<file path="src/rtl/rv32i_types.sv">
// rv32i_types: shared pipeline types, hazard FSM state/cause enums and the cause-priority helper.
package rv32i_types;
  typedef enum logic {RUN, SQUASH} hazard_state_t;
  typedef enum logic [2:0] {HZ_NONE, HZ_DSTALL, HZ_REDIR, HZ_LUSE, HZ_ISTALL} hazard_cause_t;
  function automatic hazard_cause_t hz_cause(input hazard_state_t s, input logic d, input logic b,
                                             input logic l, input logic i);
    if (s == SQUASH) return d ? HZ_DSTALL : HZ_REDIR;
    return d ? HZ_DSTALL : b ? HZ_REDIR : l ? HZ_LUSE : i ? HZ_ISTALL : HZ_NONE;
  endfunction
endpackage

</file>
<file path="src/rtl/hazard_perf_ctr.sv">
// hazard_perf_ctr: one saturating event counter, holds at all-ones.
module hazard_perf_ctr #(
  parameter int W = 32
) (
  input  logic         clk,
  input  logic         rst_n,
  input  logic         i_inc,
  output logic [W-1:0] o_cnt
);
  logic [W-1:0] r_cnt;
  always_ff @(posedge clk or negedge rst_n)
    if (!rst_n) r_cnt <= '0;
    else if (i_inc && !(&r_cnt)) r_cnt <= r_cnt + 1'b1;
  assign o_cnt = r_cnt;
endmodule

</file>
<file path="src/rtl/pipeline_hazard_ctrl.sv">
// pipeline_hazard_ctrl: stall/flush sequencer for the 5-stage pipeline with post-redirect fetch squash.
// Define PIPE_PERF_CTR_EN to add the four saturating hazard perf counters.
module pipeline_hazard_ctrl
  import rv32i_types::*;
#(
  parameter int REG_ADDR_W = 5
`ifdef PIPE_PERF_CTR_EN
  , parameter int CTR_WIDTH = 32
`endif
) (
  input  logic                  clk,
  input  logic                  rst_n,
  input  logic                  imem_resp,
  input  logic                  dmem_resp,
  input  logic                  mem_access,
  input  logic                  br_taken,
  input  logic                  idex_mem_read,
  input  logic [REG_ADDR_W-1:0] idex_rd,
  input  logic [REG_ADDR_W-1:0] ifid_rs1,
  input  logic [REG_ADDR_W-1:0] ifid_rs2,
  output logic                  load_pc,
  output logic                  load_if_id,
  output logic                  load_id_ex,
  output logic                  load_ex_mem,
  output logic                  load_mem_wb,
  output logic                  flush_if_id,
  output logic                  flush_id_ex,
  output logic                  squash_active
`ifdef PIPE_PERF_CTR_EN
  , output logic [CTR_WIDTH-1:0] perf_dstall
  , output logic [CTR_WIDTH-1:0] perf_redir
  , output logic [CTR_WIDTH-1:0] perf_luse
  , output logic [CTR_WIDTH-1:0] perf_istall
`endif
);
  hazard_state_t r_state, w_next;
  hazard_cause_t w_cause;
  logic w_dstall, w_istall, w_luse;
  assign w_dstall = mem_access & ~dmem_resp;
  assign w_istall = ~imem_resp;
  assign w_luse   = idex_mem_read & (idex_rd != '0) & (idex_rd == ifid_rs1 | idex_rd == ifid_rs2);
  assign w_cause  = hz_cause(r_state, w_dstall, br_taken, w_luse, w_istall);
  assign squash_active = rst_n & (r_state == SQUASH);
  always_ff @(posedge clk or negedge rst_n)
    if (!rst_n) r_state <= RUN;
    else r_state <= w_next;
  always_comb begin
    w_next      = r_state;
    load_pc     = 1'b0;
    load_if_id  = 1'b0;
    load_id_ex  = 1'b0;
    load_ex_mem = 1'b0;
    load_mem_wb = 1'b0;
    flush_if_id = 1'b0;
    flush_id_ex = 1'b0;
    if (rst_n && r_state == RUN) begin
      load_pc     = w_cause inside {HZ_NONE, HZ_REDIR};
      load_if_id  = w_cause inside {HZ_NONE, HZ_REDIR};
      load_id_ex  = w_cause != HZ_DSTALL;
      load_ex_mem = w_cause != HZ_DSTALL;
      load_mem_wb = w_cause != HZ_DSTALL;
      flush_if_id = w_cause == HZ_REDIR;
      flush_id_ex = w_cause inside {HZ_REDIR, HZ_LUSE, HZ_ISTALL};
      w_next      = (w_cause == HZ_REDIR && w_istall) ? SQUASH : RUN;
    end else if (rst_n) begin
      load_if_id  = 1'b1;
      flush_if_id = 1'b1;
      load_id_ex  = ~w_dstall;
      flush_id_ex = 1'b1;
      load_ex_mem = ~w_dstall;
      load_mem_wb = ~w_dstall;
      w_next      = imem_resp ? RUN : SQUASH;
    end
  end
  // EX only holds bubbles while a stale fetch is outstanding, so no redirect can resolve here
  a_no_redir_in_squash: assert property (@(posedge clk) disable iff (!rst_n) r_state == SQUASH |-> !br_taken);
`ifdef PIPE_PERF_CTR_EN
  hazard_perf_ctr #(.W(CTR_WIDTH)) u_ctr_dstall (.clk(clk), .rst_n(rst_n), .i_inc(w_cause == HZ_DSTALL), .o_cnt(perf_dstall));
  hazard_perf_ctr #(.W(CTR_WIDTH)) u_ctr_redir  (.clk(clk), .rst_n(rst_n), .i_inc(w_cause == HZ_REDIR),  .o_cnt(perf_redir));
  hazard_perf_ctr #(.W(CTR_WIDTH)) u_ctr_luse   (.clk(clk), .rst_n(rst_n), .i_inc(w_cause == HZ_LUSE),   .o_cnt(perf_luse));
  hazard_perf_ctr #(.W(CTR_WIDTH)) u_ctr_istall (.clk(clk), .rst_n(rst_n), .i_inc(w_cause == HZ_ISTALL), .o_cnt(perf_istall));
`endif
endmodule

</file>
<file path="config.mk">
export PLATFORM = asap7
export DESIGN_NAME = pipeline_hazard_ctrl
export DESIGN_NICKNAME = d
export VERILOG_FILES = /design/src/rtl/rv32i_types.sv /design/src/rtl/hazard_perf_ctr.sv /design/src/rtl/pipeline_hazard_ctrl.sv
export SDC_FILE = /design/constraint.sdc
export NUM_CORES = 1
export LEC_CHECK = 0
export ABC_AREA = 1
export BUFFER_PORTS_ARGS = -buffer_cell BUFx2_ASAP7_75t_R
export CAP_MARGIN = 10
export CORE_UTILIZATION = 25
export CORNER = BC
export DETAILED_ROUTE_END_ITERATION = 16
export SYNTH_ARGS = -nofsm -noshare
export SYNTH_HDL_FRONTEND = slang
export SYNTH_SLANG_ARGS = --single-unit
</file>
<file path="constraint.sdc">
# times in ps, capacitances in fF
create_clock -name clk -period 150 [get_ports clk]
set_clock_uncertainty 10 [all_clocks]
set_input_delay 7.5 -clock clk [delete_from_list [all_inputs] [get_ports clk]]
set_output_delay 7.5 -clock clk [all_outputs]
set_load 2 [all_outputs]
</file>
==> results of run 1 <==
[power by group]
part	leakage, µW	total [µW]	internal (µW)	switching, µW
clock	0	0	0	0
sequential	0.000115	12.4	9.72	2.70
combinational	0.00454	70.3	38.0	32.3
[cells by family (layout without fill, tap and decap cells)]
logic type                Yosys count  in the layout  synth area share (%)
and+or+nand+nor                    16             16                  33.3
xor gates and xnor gates           10             10                  34.2
other                               1              1                 0.893
buffers and inverters               7             35                  7.44
AOI/OAI and AO/OA                   7              7                  16.4
DFF                                 1              1                  7.74
[metrics by stage]
step           setup WS (ps)  std cells
6_report                10.5        102
3_5_place_dp            11.2        101
5_1_grt                 4.98        102
2_1_floorplan           24.5         42
4_1_cts                 9.35        102
3_3_place_gp            11.9        101
[final cells by class]
class	instances	area, µm²
inverter	5	0.219
multi-input combinational	33	4.11
timing repair buffer	30	2.19
tie	1	0.0437
tap	32	0.933
fill	120	11.0
sequential	1	0.379
[layer usage]
layer | wire (µm) | up-vias | share of wire, %
M5 | 5 | 0 | 5.1
M7 | 0 | - | 0
M2 | 43 | 179 | 44
M6 | 0 | 0 | 0
M1 | - | 179 | -
M4 | 15 | 6 | 15
M3 | 33 | 34 | 34
[final timing paths]
kind	from	slack (ps)	end	cells past startpoint
max in group asynchronous	rst_n	116	r_state	2
min in group clk	imem_resp	10	r_state	2
worst min register to register	r_state	41	r_state	1
worst max-delay path	rst_n	10	load_pc	8
worst min-delay path	rst_n	3	r_state	2
worst max register to register	r_state	53	r_state	1
[synthesized netlist by cell type, drive strengths merged]
cell	instances	area, µm²
AO21	1	0.0875
XOR2	1	0.160
XNOR2	9	1.52
OR2	1	0.117
NAND2	7	0.671
OR3	1	0.0875
TIEHI	1	0.0437
AOI22	1	0.146
DFFASRHQN	1	0.379
OA21	1	0.102
NAND3	1	0.160
AND2	1	0.0875
BUF	2	0.146
INV	5	0.219
AOI21	1	0.117
NOR2	3	0.262
AND3	1	0.0875
OAI21	3	0.350
NOR3	1	0.160
[layout by cell type, fill, tap and decap left out]
cell	count
DFFASRHQNx1	1
OR3x1	1
NAND2x2	1
NAND2x1	6
TIEHIx1	1
XNOR2x1	5
AOI21x1	1
XOR2x2	1
AOI22x1	1
NOR3x1	1
AO21x1	1
XNOR2x2	4
NOR2x1	3
OA21x2	1
AND3x1	1
OR2x4	1
INVx1	5
AND2x2	1
BUFx2	30
OAI21x1	3
NAND3x1	1
==> out/results.txt, run 1 <==
Final Max Tran Viols: 0
crit path launch type: input port
GRT M4 Usage: 1.72%
drt wl/cell: 0.961 µm
Worst-Skew Late Latency: 0.04 ps
setup tns final: 0 ps
power per cell area: 10500 nW/µm²
critical path type: input port to output port
diodes inserted: 0
min Tclk post-route: 140 ps
Area Growth Syn to Fin: 60.7%
Avg Inst Size Synth: 0.117 µm²
outcome: finished clean
Leak: 0.00465 µW
Syn Nets: 64
CP Buf/Inv Count: 5
Worst Setup End Kind: output port
Critical Path AT: 122 ps
CP dominant cell by count: BUFx2
PostCTS Resize Cnt: 0
final WL: 98 µm
I/O pin count: 30
gr usage total: 2.96%
Mapped Area: 4.90 µm²
Fin Hold WS: 3.37 ps
die area: 41.3 µm²
Mapped Cells: 42
layout cell share with drive strength beyond 1: 55.7%
Final setup viols: 0
IO Port Bufs: 29
DR vias: 398
Initial Utilization: 25.9%
final hold viol count: 0
VDD IR max: 1.69 mV
sequential area share after synthesis: 7.74%
crit-path cells: BUFx2 > BUFx2 > INVx1 > AO21x1 > INVx1 > NAND2x1 > NOR2x1 > BUFx2
Cell variety after synth: 21
number of remaining DRC errors: 0
Worst-Margin Slew: 43.9 ps
Final Total Pwr: 82.7 µW
number of detailed-route iterations in the first pass: 2
Top Family by Delay on Critical Path: buffers and inverters
MaxCap Viol Count: 0
M3 Resource Use GR: 4.67%
synthesis-stage register bit count: 1
DR vias/cell: 3.90
crit path max-delay cell type: NAND2x1
HPWL after detailed placement: 97 µm
Iter 0 DRT Violations: 9
relative slew slack: 86.3%
Die Wd: 6.43 µm
final core occ: 41.7%
RSZ-0062 raised after global routing: no
Worst Path Required: 133 ps
CP max stage delay: 17 ps
Setup Fix Bufs, Post-CTS: 0
max frequency: 7170 MHz
max reg flops: 1
pin count of the biggest net entering global routing: 6
top flop regs: r_state x1
FP Rows: 16
gpl congestion: 0.488
M2 Track Usage GR: 7.43%
first-pass GRT wire length: 169 µm
peak fanout along the critical path: 5
vias in the first global route: 449
global route hottest layer: M2
Biggest register: r_state
antenna viol nets, final: 0
clk slew on worst S/H paths: 0.1 ps
post-route cell area: 7.87 µm²
period utilization: 93.0%
GRT overflow: 0
Core Area: 18.9 µm²
YS warnings: 1
Placement Cell Area: 7.80 µm²
Die H: 6.43 µm
Hold WC Path Type: input port to async pin
Post-CTS Hold Buffers: 1
fin nets: 94
No activity file was read; power rests on OpenSTA's default activity.
==> inputs of run 2 (changes only) <==
- CORE_AREA: not set -> 1 1 5.1 5.3
- CORE_UTILIZATION: 25 -> not set
- DIE_AREA: not set -> 0 0 6.1 6.3
==> run 2 against run 1 <==
Sequential power about the same; combinational power about the same; cell area decreased by 0.74%; routed wire length rose by 1.0%; flip-flop and latch count stayed put; via count is 3.3% higher; setup slack worse by 0.57 ps; critical path type unchanged.
==> out/results.txt, run 2 (same netlist as run 1, synthesis figures left out) <==
FF-to-FF End: r_state
combinational share of power: 85.0% (about the same)
final hold viol count: 0 (unchanged)
Multi-input gate area: 4.11 µm² (unchanged)
VDD IR max: 1.82 mV (+7.4%)
Die Wd: 6.10 µm (-5.1%)
commonest non-fill, non-tap cells in the layout: BUFx2 (30), NAND2x1 (6), INVx1 (5), XNOR2x1 (5), XNOR2x2 (4)
period utilization: 93.4% (+0.38 points)
MaxCap Viol Count: 0 (unchanged)
gpl congestion: 0.473 (-3.1%)
antenna viol nets, final: 0 (unchanged)
IO Port Bufs: 29 (unchanged)
HPWL after detailed placement: 99.4 µm (+2.5%)
drt wl/cell: 0.990 µm (+3.0%)
Initial Utilization: 29.9% (+3.9 points)
number of detailed-route iterations in the first pass: 2 (unchanged)
Leak: 0.00465 µW (unchanged)
Reg area: 0.379 µm² (unchanged)
max reg flops: 1 (unchanged)
relative slew slack: 86.2% (-0.094 points)
number of remaining DRC errors: 0 (unchanged)
Critical Path AT: 123 ps (about the same)
dpl cells: 99 (-2.0%)
max frequency: 7140 MHz (-0.40%)
DR vias: 411 (+3.3%)
Worst Path Required: 133 ps (about the same)
Iter 0 DRT Violations: 1 (-8)
layout cell share with drive strength beyond 1: 55.7% (unchanged)
Seq pwr share: 15.0% (about the same)
GRT overflow: 0 (unchanged)
Worst R2R Path Depth: 1 (unchanged)
Worst-Margin Slew: 44.2 ps (+0.302 ps)
RSZ-0062 raised after global routing: no
sw power: 35.1 µW (+0.25%)
PostCTS Resize Cnt: 0 (unchanged)
power per cell area: 10600 nW/µm² (+0.86%)
fin nets: 94 (unchanged)
Core Area: 16.4 µm² (-13%)
Worst Setup End Kind: output port
DR vias/cell: 4.11 (+5.3%)
first-pass GRT wire length: 174 µm (+3.0%)
gr usage total: 3.29% (+0.33 points)
Final setup viols: 0 (unchanged)
peak fanout along the critical path: 5 (unchanged)
outcome: finished clean
Biggest register: r_state
Final Max Tran Viols: 0 (unchanged)
commonest non-fill, non-tap cell in the layout: BUFx2
vias in the first global route: 458 (+2.0%)
crit path launch type: input port
die area: 38.4 µm² (-6.9%)
critical path type: input port to output port
Area Growth Syn to Fin: 59.5%
FP Rows: 15 (-1)
reg-to-reg startpoint: r_state
min Tclk post-route: 140 ps (+0.566 ps)
setup tns final: 0 ps (unchanged)
Hold WC Path Type: input port to async pin
P_int: 47.7 µW (about the same)
Final Total Pwr: 82.8 µW (+0.11%)
Clock Power Share: 0% (unchanged)
fillcell total: 101 (-16%)
clk slew on worst S/H paths: 0.1 ps (about the same)
R2R setup slack: 53 ps (about the same)
I/O pin count: 30 (unchanged)
Die H: 6.30 µm (-2.0%)
diodes inserted: 0 (unchanged)
pin count of the biggest net entering global routing: 6 (unchanged)
fin cells: 100 (-2.0%)
final WL: 99 µm (+1.0%)
top flop regs: r_state x1
Worst-Skew Late Latency: 0.04 ps (about the same)
switch share: 42.4% (+0.061 points)
-- run 2: critical path, cell delays in order --
cell	delay (ps)
BUFx2	10
BUFx2	15
INVx1	9
AO21x1	20
INVx1	17
NAND2x1	14
OAI21x1	11
BUFx2	16
-- run 2: cell type report --
class	count	share of cell area, %
well taps	30	11.2
repair buffers	30	28.0
flip-flops and latches	1	4.85
tie cells	1	0.560
multi-input cells	33	52.6
inverters	5	2.80
-- run 2: how the worst max path moves through the flow --
stage | slack, ps | depth (start not counted) | start | end
final | 10 | 8 | rst_n | load_if_id
after CTS | 10 | 8 | rst_n | load_if_id
after detailed placement | 11 | 8 | idex_rd[2] | flush_id_ex
after global placement | 12 | 8 | idex_rd[2] | flush_id_ex
after floorplan | 24 | 3 | r_state | flush_id_ex
after global routing | 3 | 8 | rst_n | load_if_id
-- run 2: power by group through the flow --
| stage | Sequential, µW | Clock, µW | Combinational (µW) |
|---|---|---|---|
| after global placement | 12.5 | 0 | 70.1 |
| final | 12.4 | 0 | 70.3 |
| after detailed placement | 12.5 | 0 | 70.4 |
| after floorplan | 12.2 | 0 | 44.3 |
| after CTS | 12.5 | 0 | 71.0 |
| after global routing | 12.7 | 0 | 73.5 |
-- run 2: repair_timing --
action | in CTS | in global routing
hold endpoints to repair | 1 | 0
hold buffers | 1 | 0
setup buffers | 0 | 0
-- run 2: metrics by stage --
stage	instance area, µm²	setup slack, ps	util (%)	hold slack, ps
2_1_floorplan	4.90	24.5	-	-19.4
3_3_place_gp	7.74	12.4	47.2	-8.05
3_5_place_dp	7.74	11.4	47.2	-8.18
4_1_cts	7.81	9.65	47.6	3.56
5_1_grt	7.81	2.99	47.6	4.55
6_report	7.81	9.90	47.6	3.83
-- run 2: per-layer routing --
metal  vias up  track usage (%)  routed length [µm]
M1         178                -                   -
M2         199             6.52                  31
M3          30             5.53                  36
M4           4             3.44                  26
M5           0            0.979                   5
M6           0                0                   0
M7           -                0                   0
